`src/rtl/beat_timer.sv`:
```
// Beat timing generator for the hardwired controller: emits the one-hot
// W1/W2/W3 beat, tracks run/halt state from a debounced console start,
// single-step mode and controller STOP, and counts instruction cycles.
module beat_timer #(
   parameter int DEBOUNCE_CYCLES = 2,
   parameter int CNT_W           = 8
) (
   input  logic             T3,
   input  logic             CLR,
   input  logic             QD,
   input  logic             DP,
   input  logic             SHORT,
   input  logic             LONG,
   input  logic             STOP,
   output logic [3:1]       W,
   output logic             RUN,
   output logic             CYC_DONE,
   output logic [CNT_W-1:0] INSTR_CNT
);

   localparam int               DEB_W    = $clog2(DEBOUNCE_CYCLES + 1);
   localparam logic [DEB_W-1:0] DEB_LAST = DEB_W'(DEBOUNCE_CYCLES - 1);

   // Beat state is stored directly in its one-hot output encoding.
   typedef enum logic [2:0] {
      BEAT_W1 = 3'b001,
      BEAT_W2 = 3'b010,
      BEAT_W3 = 3'b100
   } beat_t;

   beat_t              beat_q, beat_d;
   logic               run_q, run_d;
   logic               armed_q, armed_d;
   logic [DEB_W-1:0]   deb_q, deb_d;
   logic               done_q;
   logic [CNT_W-1:0]   cnt_q, cnt_d;
   logic               cyc_end;

   // State register; CLR overrides every other input.
   always_ff @(posedge T3) begin
      if (CLR) begin
         beat_q  <= BEAT_W1;
         run_q   <= 1'b0;
         armed_q <= 1'b0;
         deb_q   <= '0;
         done_q  <= 1'b0;
         cnt_q   <= '0;
      end else begin
         beat_q  <= beat_d;
         run_q   <= run_d;
         armed_q <= armed_d;
         deb_q   <= deb_d;
         done_q  <= cyc_end;
         cnt_q   <= cnt_d;
      end
   end

   // Beat sequencing: advances only while running; illegal codes fall back to W1.
   always_comb begin
      beat_d  = beat_q;
      cyc_end = 1'b0;
      case (beat_q)
         BEAT_W1: begin
            if (run_q) begin
               if (SHORT) cyc_end = 1'b1;
               else       beat_d  = BEAT_W2;
            end
         end
         BEAT_W2: begin
            if (run_q) begin
               if (LONG) begin
                  beat_d = BEAT_W3;
               end else begin
                  beat_d  = BEAT_W1;
                  cyc_end = 1'b1;
               end
            end
         end
         BEAT_W3: begin
            if (run_q) begin
               beat_d  = BEAT_W1;
               cyc_end = 1'b1;
            end
         end
         default: beat_d = BEAT_W1;
      endcase
   end

   // Run/halt control: debounced start while halted, STOP and single-step halts.
   always_comb begin
      run_d   = run_q;
      armed_d = armed_q;
      deb_d   = '0;
      if (run_q && (STOP || (DP && cyc_end))) begin
         run_d = 1'b0;
      end
      // A low sample always re-arms and clears the debounce count; high
      // samples only count while halted and armed, so a held button
      // never retriggers.
      if (!QD) begin
         armed_d = 1'b1;
      end else if (!run_q && armed_q) begin
         if (deb_q == DEB_LAST) begin
            run_d   = 1'b1;
            armed_d = 1'b0;
         end else begin
            deb_d = deb_q + DEB_W'(1);
         end
      end
   end

   // Instruction-cycle counter, wraps naturally at 2^CNT_W.
   always_comb begin
      cnt_d = cnt_q;
      if (cyc_end) cnt_d = cnt_q + CNT_W'(1);
   end

   assign W         = beat_q;
   assign RUN       = run_q;
   assign CYC_DONE  = done_q;
   assign INSTR_CNT = cnt_q;

endmodule

```
`config.mk`:
```
export PLATFORM = ihp-sg13g2
export DESIGN_NAME = beat_timer
export DESIGN_NICKNAME = d
export VERILOG_FILES = /design/src/rtl/beat_timer.sv
export SDC_FILE = /design/constraint.sdc
export NUM_CORES = 1
export LEC_CHECK = 0
export BUFFER_PORTS_ARGS = -buffer_cell sg13g2_buf_2
export CORE_AREA = 22 22 85 88
export CTS_BUF_LIST = sg13g2_buf_8
export CTS_CLUSTER_SIZE = 8
export DETAILED_ROUTE_END_ITERATION = 6
export DIE_AREA = 0 0 107 110
export PLACE_DENSITY = 0.71
export SLEW_MARGIN = 5
export SYNTH_ARGS = -nofsm -noshare
export SYNTH_HDL_FRONTEND = slang
export SYNTH_SLANG_ARGS = --single-unit
```
`constraint.sdc`:
```
create_clock -name T3 -period 1.2 [get_ports T3]
set_clock_uncertainty 0.05 [all_clocks]
set_input_delay 0.18 -clock T3 [delete_from_list [all_inputs] [get_ports T3]]
set_output_delay 0.18 -clock T3 [all_outputs]
set_load 0.02 [all_outputs]
```
Word level (Yosys, flattened, before mapping)
Cells that the tools add are included.
{"block": "word_totals", "in_bits": 7, "regBits": 16, "wordCells": 47, "out_inout_bits": 13}
{"block": "op_classes", "eq_ne": 10, "n_bitwise": 2, "addsub": 2, "n_reduce_logical": 8, "muxes": 19}
{"operator": "$mux 3", "count": 5}
{"operator": "$mux 1", "count": 12}
{"operator": "$pmux 3 s3", "count": 1}
{"operator": "$add 8x1->8 const B", "count": 1}
{"operator": "$ne 2x2->1 const B", "count": 4}
{"operator": "$ne 2x1->1 const B", "count": 2}
{"operator": "$reduce_and 4->1", "count": 1}
{"operator": "$reduce_or 4->1", "count": 1}
{"operator": "$eq 3x1->1 const B", "count": 1}
{"operator": "$eq 3x2->1 const B", "count": 1}
{"operator": "$eq 3x3->1 const B", "count": 1}
{"operator": "$logic_and 1x1->1", "count": 3}
{"operator": "$pmux 1 s3", "count": 1}
{"operator": "$add 2x1->2 const B", "count": 1}
{"operator": "$eq 2x1->1 const B", "count": 1}
{"operator": "$not 1->1", "count": 2}
{"operator": "$reduce_and 2->1", "count": 1}
{"operator": "$logic_not 1->1", "count": 1}
{"operator": "$logic_or 1x1->1", "count": 1}

Longest topological paths before layout
Gate-level depths: netlist (run 1).
{"block": "depth", "ltp_word": 10, "mapped_depth": 6, "ltp_nobuf": 5}

Worst setup path before layout (run 1)
No wires, ideal clock.
{"block": "synth_path", "path_type": "flip-flop to flip-flop", "startpoint": "reg beat_q[0] (netlist: W[1])", "endpoint": "reg cnt_q[3] (netlist: INSTR_CNT[3])", "path_stages_with_launch": 7, "path_slack_ns": 0.080, "setup_time_ns": 0.126, "synth_period_minus_slack_ns": 1.120, "arrival_time_ns": 0.944, "cell_sequence": "dfrbpq_1 nor2b_2 a22oi_1 a21o_1 buf_4 or3_1 a21oi_1"}
{"block": "synth_between", "elab_chain_cells": 2}
{"item": "start: declaration", "line": "31", "rtl": "beat_t beat_q, beat_d;"}
{"item": "start signal: assignment", "line": "49", "rtl": "beat_q <= beat_d;"}
{"item": "$eq 3x3->1 (tied with other cells)", "line": "62", "rtl": "case (beat_q)"}
{"item": "$pmux 1 s3 (*)", "line": "62"}
{"item": "end signal: assignment", "line": "54", "rtl": "cnt_q <= cnt_d;"}
{"item": "end: declaration", "line": "36", "rtl": "logic [CNT_W-1:0] cnt_q, cnt_d;"}
Every way passes the cells marked *; elsewhere a longest branch is shown, timed or not.
A chain may end at the register's enable or synchronous reset.

Final worst setup path (run 1)
{"block": "layout_path", "startpoint": "reg beat_q[0] (netlist: W[1])", "endpoint": "reg cnt_q[2] (netlist: INSTR_CNT[2])"}
Same word-level chain as after synthesis.

==> impl.org, run 1 <==
** Status
- Result of the run :: finished, final reports clean

** Logic synthesis
- The number of different library cells used by synthesis comes to 23.
- For this run, the leading register cell type out of synthesis is dfrbpq_1.
- Register bit count reported by yosys :: 16
- For this run, the number of Yosys warnings is 1.
- Proportion of synthesized area in mux cells :: 0.0248
- After technology mapping, the gate count stands at 89.
- A synthesized cell averages 16.5 sq um.
- The mapped netlist covers ~1500 sq um.
- By area, the combinational part of the netlist is dominated by simple AND/OR/NAND/NOR gates.
- The synthesized-area fraction occupied by ao, oa, aoi and oai cells was 0.110.
- Simple-Gate Fraction of Synth Area :: 0.259
- Xor and xnor area share after synthesis :: 0.0297
- Sequential cell area fraction in the yosys report :: 0.535

** Critical path
- Nature of the critical path startpoint :: flip-flop
- Largest fanout on the critical path :: 8
- Worst setup slack for register-to-register paths :: approximately 0.075 ns
- Critical Path RT :: ~1.2 ns
- Crit. End Element :: flip-flop
- Launch point of the worst path :: W[1]
- The setup path with the least slack is of type flip-flop to flip-flop.
- Reg-to-reg critical path startpoint :: W[1]
- Signal arrival time at the worst endpoint :: 1.09 ns

** Timing
- Final Max Slew Viols :: 0
- Number of setup violations in the final report :: 0
- Actual slew at the worst max-slew pin :: a little under 0.2 ns
- The worst pin sits at a relative slew slack of 0.922.
- Crit path setup slack, layout :: ~0.075 ns
- Unrepaired setup endpoints after global routing :: false
- The number of max-fanout violations in the final report came to 0.
- Max Freq :: 0.889 GHz
- Fin. Hold Viols :: 0
- For the final routed database, the setup TNS stands at 0 ns.
- Fin crit share :: 0.938
- Final min period :: roughly 1.1 ns

** Routing
- DR vias/cell :: 5.09
- Dividing the detail-routed wire length by the instance count gives roughly 21 microns.
- Across all layers, the routed design uses roughly 680 vias.
- After the first detailed-routing iteration, the DRC count stood at 34.
- Number of search-and-repair iterations in the first detailed-routing pass :: 3
- After detailed routing, the number of remaining DRC violations is 0.
- Routed Wire Length :: 2860 microns
- In this run the remaining antenna-violating nets after routing total 0.

** Layout
- Nets :: ~140
- Area growth from synthesis to final layout :: 30.7%
- The number of antenna diodes in the final layout is 0.
- In the final layout, the share of cells above drive strength 1 is 0.241.

** Power and ir drop
- Maximum resistive drop on vdd :: between 0.004 and 0.005 V
- Leakage :: approximately 0.14 uW
- Power density of the placed cells :: ~630 nW/um^2
- Total power for the finished layout comes to ~1200 uW.

** Global route
- GRT Residual Overflow :: 0
- Vias in the first global route :: 695
- Maximum number of pins on one net before global-route repair :: 9
- The number of antenna violations at the first check in global routing was 0.
- Global-route wire length before repair :: around 4300 microns
- Tot GR Track Use :: 0.0354

** Clocking
- Hold bufs inserted after CTS :: 0
- CTS Root Buffer Type :: buf_8
- TritonCTS built the clock tree.
- Clk buf depth :: 2
- Clock insertion delay at the later pin of the skew report :: roughly 0.14 ns
- Clock-pin slew was measured on the worst setup and hold paths at about 0.020 ns.
- The clock drives 16 sinks.
- Number of H-tree levels :: 2
- Counting the buffers created by CTS gives 5.

** Floorplan
- During I/O placement, the number of pins put on the boundary was 20.
- The initialized floorplan defines 17 standard-cell rows.
- Die height :: 110 microns
- Initial Utilization :: 0.363
- Core ar. :: slightly above 4000 sq um
- Measured along the x axis, the die boundary spans between 100 and 150 microns.
- Die Outline Area :: 11800 sq um
- Number of tapcells :: 0

** Flow run
- Across the run, the number of max-cap violations was 0.

** Hold path
- The worst hold path begins at QD.
- The tightest min-delay check is of the input port to flip-flop type.

** Placed design
- Worst slack at placement :: 0.0413 ns
- GP Congestion :: between 0.4 and 0.5
- Once detailed placement completed, the half-perimeter wirelength came to 2210 microns.
- In this run the tool buffered the top-level ports with 19 buffer cells.
cells in the mapped netlist (2+ instances only):
cell type | n | area [sq um]
dfrbpq_1 | 16 | 784
nor2_1 | 11 | 79.8
a21oi_1 | 8 | 72.6
nor2b_1 | 8 | 72.6
inv_1 | 6 | 32.7
o21ai_1 | 6 | 54.4
nand2_1 | 4 | 29.0
nand3_1 | 4 | 36.3
nor3_1 | 4 | 36.3
nand2b_1 | 3 | 27.2
or3_1 | 3 | 38.1
xnor2_1 | 3 | 43.5
a22oi_1 | 2 | 21.7
mux2_1 | 2 | 36.3
through the flow:
stage	cell area (sq um)	hold WS (ns)	std cells	utilization
final	1920	0.188	133	0.474
after floorplan	1570	0.192	104	-
after detailed placement	1750	0.212	125	0.434
after CTS	1870	0.181	130	0.463
after global routing	1920	0.189	133	0.474
after global placement	1750	0.204	125	0.434
path summary, 6_finish.rpt:
kind                                     end  cells past startpoint
worst min register to register      deb_q[0]                      1
worst max-delay path            INSTR_CNT[2]                      5
worst min-delay path                deb_q[0]                      3
worst max register to register  INSTR_CNT[2]                      5
kinds of logic (layout without fill, tap and decap cells):
group | after synthesis | in the layout
AOI/OAI and AO/OA | 17 | 17
xor gates and xnor gates | 3 | 3
buffers and inverters | 8 | 37
DFF | 16 | 16
muxes | 2 | 2
other | 1 | 16
and+or+nand+nor | 42 | 42
power by group:
| part | internal (uW) | switching [uW] |
|---|---|---|
| clock network | 306 | 149 |
| logic | 13.0 | 20.2 |
| registers | 723 | 1.59 |
state kept, by name, indices dropped and copies added (netlist names):
signal and count:
deb_q 2, W 3, armed_q 1, CYC_DONE 1, RUN 1, INSTR_CNT 8
routing by layer:
metal / global-route usage / wire length [microns] / up-vias / part of all wire
Metal3: 0.0525 / 1100 / 6 / 0.39
Metal1: - / - / 384 / -
Metal5: 0 / 0 / - / 0
Metal4: 0 / 20 / 0 / 0.0070
Metal2: 0.0935 / 1730 / 287 / 0.61
critical path, stage by stage, from the launching register on:
cell	delay (ns)
dfrbpq_2	0.21
nor2b_2	0.14
a22oi_1	0.15
a21o_2	0.22
or3_1	0.16
a21oi_1	0.07
layout by cell type, fill, tap and decap left out:
master,netlist,final
nand2_1,4,4
nand2b_2,0,1
a22oi_1,2,2
a21oi_1,8,7
xnor2_1,3,3
nand2b_1,3,2
a21oi_2,0,1
nand3_1,4,4
buf_2,0,19
nor2b_2,1,2
mux2_1,2,2
or3_1,3,3
dfrbpq_2,0,3
and4_1,1,1
nor3_1,4,4
nor2b_1,8,7
nand4_1,1,1
buf_1,1,7
and2_1,1,1
a21o_2,0,1
o21ai_1,6,6
and3_1,1,1
tiehi,1,16
dfrbpq_1,16,13
buf_8,0,5
nor2_1,11,11
inv_1,6,6
repair_timing:
action,in CTS,in global routing
hold endpoints to repair,0,0
setup buffers,0,3
resized for setup,0,7
setup endpoints to repair,0,6
layout make-up:
type	count	area, sq um
fill	253	2120
sequential	16	789
multi-input combinational	64	637
timing repair buffer	26	223
clock buffer	5	118
tie	16	116
inverter	6	32.7
(Power assumes the default switching activity.)
==> run 2, diff against run 1 <==
Settings changed: ABC_AREA set to 1, PLACE_DENSITY 0.71 to 0.75.
Clock period 1.2 ns to 1 ns, I/O delays scaled along.
==> impl.org, run 2 <==
** Status
- Result of the run: finished with violations (was finished, final reports clean).
- The checks that failed: setup timing.

** Timing
- Actual slew at the worst max-slew pin :: 0.167 ns (was 0.195 ns)
- Worst Hold Slack :: 0.119 ns (was 0.188 ns)
- The worst max-slew margin expressed relative to the limit is 0.933 (was 0.922).
- Crit path setup slack, layout :: -0.0102 ns (was 0.0747 ns)
- The minimum period implied by the final worst setup slack is 1.01 ns (was 1.13 ns).
- The final hold violation count came to 0 (unchanged).
- The post-route fraction of the period consumed by the critical path is 1.01 (was 0.938).
- The setup-violating endpoint count in the final report is 2 (was 0).
- Max Freq :: 0.990 GHz (was 0.889 GHz)
- The number of max-fanout violations in the final report was 0 (unchanged).
- The final count of pins violating max slew is 0 (unchanged).
- Unrepaired setup endpoints after global routing :: true (was false)

** Clocking
- The CTS tree is built (unchanged).
- The maximum root-to-sink buffer count was 2 (unchanged).
- CTS Root Buffer Type :: buf_8 (unchanged)
- Clock insertion delay at the later pin of the skew report :: 0.14 ns (about the same)
- The total clock buffers created by CTS is 5 (unchanged).
- Count of clock tree sinks :: 16 (unchanged)
- The clock transition time at the flip-flop clock pins of the worst setup and hold paths was 0.03 ns (was 0.02 ns).
- The number of levels the H-tree was split into is 2 (unchanged).
- The number of hold buffers added after CTS was 0 (unchanged).

** Global route
- The first-pass GRT wire length is 4710 microns (was 4260 microns).
- Tot GR Track Use :: 0.0385 (was 0.0354)
- Vias in the first global route :: 786 (was 695)
- The largest net degree at the start of global routing is 9 (unchanged).
- The number of antenna violations at the first check in global routing is 0 (unchanged).
- The sum of overflow across all layers after global routing is 0 (unchanged).

** Power and ir drop
- Maximum resistive drop on vdd :: 0.00369 V (was 0.00406 V)
- The leakage power of the design is 0.128 uW (was 0.140 uW).
- The total power density per cell area is 811 nW/um^2 (was 633 nW/um^2).

** Layout
- The area growth from synthesis to layout came to 40.7% (was 30.7%).
- Fill count :: 249 (was 253)
- The final standard cell utilization of the core was 0.526 (was 0.474).
- Commonest non-fill, non-tap cells in the layout :: buf_2 (20), tiehi (16), nand2_1 (16) (was buf_2 (19), tiehi (16), dfrbpq_1 (13))
- The flip-flop count of the largest register, all copies and words added came to 8 (unchanged).
- The final net count is 164 (was 142).
- The commonest non-fill, non-tap cell in the layout was buf_2 (unchanged).
- The final antenna diode count came to 0 (unchanged).
- The proportion of layout cells with a drive suffix above 1 was 0.325 (was 0.241).
- The final instance count without filler cells came to 157 (was 133).

** Floorplan
- Die height :: 110 microns (unchanged)
- Die Outline Area :: 11800 sq um (unchanged)
- Number of tapcells :: 0 (unchanged)
- Ports :: 20 (unchanged)
- Core ar. :: 4040 sq um (unchanged)
- Die W :: 107 microns (unchanged)
- Number of standard-cell rows in the floorplan :: 17 (unchanged)
- The starting density of the core is 0.374 (was 0.363).

** Critical path
- Depth of the worst register-to-register path :: 9 (was 5)
- The endpoint of the worst-slack reg-to-reg timing path is INSTR_CNT[1] (was INSTR_CNT[2]).
- The kind of end point of the critical path is a flip-flop (unchanged).
- The standard cell with the maximum stage delay on the critical path was dfrbpq_2 (was a21o_2).
- Signal arrival time at the worst endpoint :: 0.98 ns (was 1.09 ns)
- Critical Path, Cell by Cell :: inv_4 -> nor3_2 -> nand2_2 -> nand2_2 -> nand3_1 -> buf_8 -> nor2b_2 -> nor2_1 -> nor2_1 (was nor2b_2 -> a22oi_1 -> a21o_2 -> or3_1 -> a21oi_1)
- The worst setup slack for register-to-register paths is -0.01 ns (was 0.07 ns).
- The top fanout value on the critical path came to 8 (unchanged).
- The type of element launching the critical path is a flip-flop (unchanged).
- Crit Path Category :: flip-flop to flip-flop (unchanged)
- CP max stage delay :: 0.22 ns (about the same)
- Reg-to-reg critical path startpoint :: W[1] (unchanged)
- The required arrival time at the worst endpoint was 0.97 ns (was 1.16 ns).

** Routing
- Overall via count from detail_route :: 802 (was 677)
- Residual DRC :: 0 (unchanged)
- Post-DRT Antenna Nets :: 0 (unchanged)
- The final wirelength was 3070 microns (was 2860 microns).
- The per-cell routed wire length came to 19.6 microns (was 21.5 microns).
- The detailed-route vias per instance came to 5.11 (was 5.09).
- Number of search-and-repair iterations in the first detailed-routing pass :: 4 (was 3)
- Number of DRC violations after detailed-routing iteration 0 :: 52 (was 34)

** Logic synthesis
- Synth Area per Inst :: 14.9 sq um (was 16.5 sq um)
- Most area-consuming cells after synthesis :: dfrbpq_1 (52%), nand2_1 (10%), a21oi_1 (5.4%), nand3_1 (4.8%), nor2_1 (4.3%) (was dfrbpq_1 (53%), nor2_1 (5.4%), a21oi_1 (5.0%), nor2b_1 (5.0%), o21ai_1 (3.7%))
- Top cells by instance count after synthesis :: nand2_1 (21), dfrbpq_1 (16), inv_1 (11) (was dfrbpq_1 (16), nor2_1 (11), a21oi_1 (8), nor2b_1 (8))
- The share of synthesized area occupied by flip-flops and latches was 0.519 (was 0.535).
- Count of yosys warnings during synthesis :: 1 (unchanged)
- Register bit count reported by yosys :: 16 (unchanged)
- The most instantiated library cell after synthesis is nand2_1 (was dfrbpq_1).
- The count of unique library cells instantiated by Yosys came to 22 (was 23).
- The dominant synthesized flop cell was dfrbpq_1 (unchanged).
- Largest area contributor in the synthesized netlist :: dfrbpq_1 (unchanged)
- Summed instance area of the synthesized netlist :: 1510 sq um (was 1470 sq um)
- Area share of the largest cell type after synthesis :: 0.519 (was 0.535)
- Post-synthesis instance total :: 101 (was 89)

** Hold path
- Endpoint with the worst hold slack :: RUN (was deb_q[0])
- Hold depth :: 2 (was 3)
- Hold Crit Class :: input port to flip-flop (unchanged)
- Worst Hold Launch :: CLR (was QD)

** Placed design
- The cell count after placement is 147 (was 125).
- Half-perimeter wire length after detailed placement :: 2400 microns (was 2210 microns)
- The number of I/O port buffers came to 19 (unchanged).
- GP Congestion :: 0.486 (was 0.466)

** Flow run
- Maximum capacitance violations :: 0 (unchanged)
## run 2: cell count changes in the layout (fill, tap and decap cells not counted), moves of 6 or more
cell,before,now
buf_1,7,14
nor2b_1,7,1
nand2_1,4,16
inv_1,6,13
nand2_2,0,8
## run 2: how the worst max path moves through the flow
stage,start,endpoint,slack (ns),cells after the start
3_3_place_gp,W[2],INSTR_CNT[2],-0.02,8
5_1_grt,INSTR_CNT[1],INSTR_CNT[4],-0.1,7
2_1_floorplan,W[3],INSTR_CNT[1],0.02,9
6_report,W[1],INSTR_CNT[1],-0.01,9
4_1_cts,W[1],INSTR_CNT[2],-0.03,8
3_5_place_dp,W[3],INSTR_CNT[2],-0.06,8
## run 2: cell type report
type                       instances  area (sq um)  share of cell area
sequential                        16           789               0.371
multi-input combinational         69           679               0.319
timing repair buffer              36           330               0.155
clock buffer                       5           118              0.0555
tie                               16           116              0.0547
inverter                          13          81.6              0.0384
clock inverter                     2          10.9             0.00512
## run 2: cell families (layout without fill, tap and decap cells)
kind of cell / count (synthesis) / in the layout / share of synthesized area
flip-flops: 16 / 16 / 0.519
AO/OA/AOI/OAI: 14 / 14 / 0.0877
other: 1 / 16 / 0.00481
AND/OR/NAND/NOR: 52 / 52 / 0.291
buffers and inverters: 15 / 56 / 0.0685
XOR/XNOR: 3 / 3 / 0.0288
## run 2: through the flow
step	total power (uW)	area, sq um	setup TNS, ns	setup slack [ns]
floorplan	1070	1620	0	0.0172
global placement	1140	1890	-0.0495	-0.0176
detailed placement	1160	1890	-0.360	-0.0567
CTS	1720	2040	-0.122	-0.0288
global route	1800	2120	-0.443	-0.0981
finish	1720	2120	-0.0129	-0.0102
## run 2: metal layers
layer	track usage	routed length, microns	vias up
Metal5	0	0	-
Metal4	0	72	0
Metal3	0.0545	1230	13
Metal2	0.105	1770	357
Metal1	-	-	432
## run 2: power by group
part / switching, uW / internal [uW]
logic: 141 / 90.8
clock network: 181 / 373
registers: 27.6 / 909
## run 2: timing repair
action | 4_1_cts | 5_1_grt
setup buffers | 0 | 3
pin swaps | 1 | 4
gates resized for setup | 3 | 12
setup endpoints to repair | 8 | 11
## run 2: worst max-delay path, delay by kind of cell (launching register included)
| kind | cells | cell delay (ns) |
|---|---|---|
| buffers and inverters | 2 | 0.15 |
| flip-flops | 1 | 0.22 |
| AND/OR/NAND/NOR | 7 | 0.46 |
==> run 3, diff against run 2 <==
Settings changed: SETUP_SLACK_MARGIN set to 0.3.
==> impl.org, run 3 (synthesis results as in run 2) <==
** Status
- Result of the run :: finished with violations (unchanged)
- Violated checks :: setup timing (unchanged)

** Layout
- Final core utilization :: 0.595 (was 0.526)
- Area growth from synthesis to final layout :: 59.4% (was 40.7%)
- The proportion of layout cells with a drive suffix above 1 came to 0.448 (was 0.325).
- The final net count was 171 (was 164).
- Commonest non-fill, non-tap cells in the layout :: buf_8 (18), tiehi (16), buf_1 (16) (was buf_2 (20), tiehi (16), nand2_1 (16))
- Number of flip-flops under the largest register name :: 8 (unchanged)
- The final antenna diode count was 0 (unchanged).
- Most common library cell in the layout ignoring fill and taps :: buf_8 (was buf_2)

** Routing
- Post-DRT Antenna Nets :: 0 (unchanged)
- Routed Wire Length :: 3360 microns (was 3070 microns)
- The post-detailed-route DRC marker count came to 0 (unchanged).
- The detailed-route vias per instance was 4.94 (was 5.11).
- The detailed-router iteration count before antenna repair came to 4 (unchanged).
- Number of DRC violations after detailed-routing iteration 0 :: 64 (was 52)
- The per-cell routed wire length is 20.4 microns (was 19.6 microns).
- Overall via count from detail_route :: 815 (was 802)

** Hold path
- The path class of the lowest-slack min-delay path is input port to flip-flop (unchanged).

** Timing
- Fin crit share :: 1.08 (was 1.01)
- Worst rel slew slack :: 0.933 (about the same)
- Max Freq :: 0.929 GHz (was 0.990 GHz)
- Unrepaired setup endpoints after global routing: true (unchanged).
- Fin. Hold Viols :: 0 (unchanged)
- The final count of pins violating max slew came to 0 (unchanged).
- Number of setup violations in the final report :: 11 (was 2)
- The actual transition at the worst max-transition pin is 0.169 ns (was 0.167 ns).
- Final min period :: 1.08 ns (was 1.01 ns)
- Pins over their fanout limit :: 0 (unchanged)
- Crit path setup slack, layout :: -0.0767 ns (was -0.0102 ns)

** Critical path
- Critical path endpoint :: INSTR_CNT[1] (unchanged)
- The type of element launching the critical path is a flip-flop (unchanged).
- Crit. End Element :: flip-flop (unchanged)
- Largest fanout on the critical path :: 8 (unchanged)
- The data arrival at the endpoint of the critical path is 1.05 ns (was 0.98 ns).
- The endpoint of the worst-slack reg-to-reg timing path is INSTR_CNT[1] (unchanged).
- Worst setup slack for register-to-register paths :: -0.08 ns (was -0.01 ns)
- Crit Path Category :: flip-flop to flip-flop (unchanged)
- Launch point of the worst path :: W[1] (unchanged)
- Depth of the worst register-to-register path :: 8 (was 9)
- Reg-to-reg critical path startpoint :: W[1] (unchanged)
- Critical Path RT :: 0.97 ns (about the same)

** Power and ir drop
- PnR Total Power :: 1850 uW (was 1720 uW)
- Power density of the placed cells :: 767 nW/um^2 (was 811 nW/um^2)
- The leakage power of the design is 0.120 uW (was 0.128 uW).
- The worst voltage drop across the vdd grid was 0.0208 V (was 0.00369 V).

** Floorplan
- Die Outline Area :: 11800 sq um (unchanged)
- Initial Utilization :: 0.374 (unchanged)
- The die extent in x is 107 microns (unchanged).
- Number of standard-cell rows in the floorplan :: 17 (unchanged)
- Number of tapcells :: 0 (unchanged)
- Die height :: 110 microns (unchanged)
- The area of the placeable core is 4040 sq um (unchanged).
- The number of top-level pins was 20 (unchanged).

** Clocking
- The total clock buffers created by CTS came to 5 (unchanged).
- The clock latency of the later-clocked register in the worst-skew pair was 0.14 ns (about the same).
- The clock transition time at the flip-flop clock pins of the worst setup and hold paths is 0.02 ns (was 0.03 ns).
- The CTS tree is built (unchanged).
- CTS Root Buffer Type :: buf_8 (unchanged)
- The number of levels the H-tree was split into is 2 (unchanged).
- The maximum root-to-sink buffer count is 2 (unchanged).
- Count of clock tree sinks :: 16 (unchanged)

** Global route
- The sum of overflow across all layers after global routing came to 0 (unchanged).
- The global routing Metal4 resource utilization was 0 (unchanged).
- The overall routing resource usage came to 0.0384 (was 0.0385).
- Global-route wire length before repair :: 4820 microns (was 4710 microns)
- The Metal2 layer usage reported by global route was 0.105 (unchanged).
- The Metal3 track utilization from global routing is 0.0538 (was 0.0545).
- Vias in the first global route :: 819 (was 786)
- Maximum number of pins on one net before global-route repair :: 9 (unchanged)
- Number of antenna violations at the first check in global routing :: 0 (unchanged)
- Gr busiest metal :: Metal2 (unchanged)

** Flow run
- Maximum capacitance violations :: 0 (unchanged)

** Placed design
- The number of I/O port buffers came to 19 (unchanged).
- The post-DP HPWL was 2220 microns (was 2400 microns).
- The final estimated routing congestion in global placement came to 0.481 (was 0.486).
## run 3: layer usage
layer	vias to the layer above	routed length, microns
Metal1	447	-
Metal2	360	2130
Metal3	8	1210
Metal4	0	29
Metal5	-	0
## run 3: metrics by stage
step	hold WS [ns]	worst slack [ns]	instance area, sq um	instances	TNS [ns]
detailed placement	0.213	-0.0625	1870	143	-0.366
finish	0.133	-0.0767	2410	165	-0.337
floorplan	0.191	0.0439	1630	116	0
global route	0.131	-0.115	2410	165	-0.884
CTS	0.130	-0.0236	2250	160	-0.0742
global placement	0.200	-0.0266	1870	143	-0.0778
## run 3: critical path, cell delays in order (launching register included)
cell and delay, ns:
dfrbpq_2 0.22, inv_4 0.03, nor3_2 0.10, nand2_2 0.09, nand2_2 0.06, nand3_1 0.12, buf_8 0.12, o21ai_1 0.12
nor2_2 0.05
## run 3: how the worst min path moves through the flow
stage | endpoint | from | slack (ns) | cells after the start
floorplan | deb_q[0] | deb_q[0] | 0.19 | 1
global placement | deb_q[0] | deb_q[0] | 0.20 | 1
detailed placement | deb_q[0] | deb_q[0] | 0.21 | 1
CTS | armed_q | QD | 0.13 | 2
global route | armed_q | QD | 0.13 | 2
finish | armed_q | QD | 0.13 | 2
## run 3: cell type report
type	instances	area, sq um
fill	224	1630
sequential	16	800
multi-input combinational	69	715
timing repair buffer	43	550
clock buffer	5	118
tie	16	116
inverter	13	90.7
clock inverter	3	16.3
## run 3: what timing repair did
action	CTS	global route
resized for setup	25	22
endpoints found under the setup margin	19	21
hold endpoints to repair	0	0
hold buffers	0	0
setup buffers	9	5
pin swaps	7	10
## run 3: where the power goes
group          internal, uW  switching (uW)
registers               910            30.8
clock network           376             188
logic                   154             187
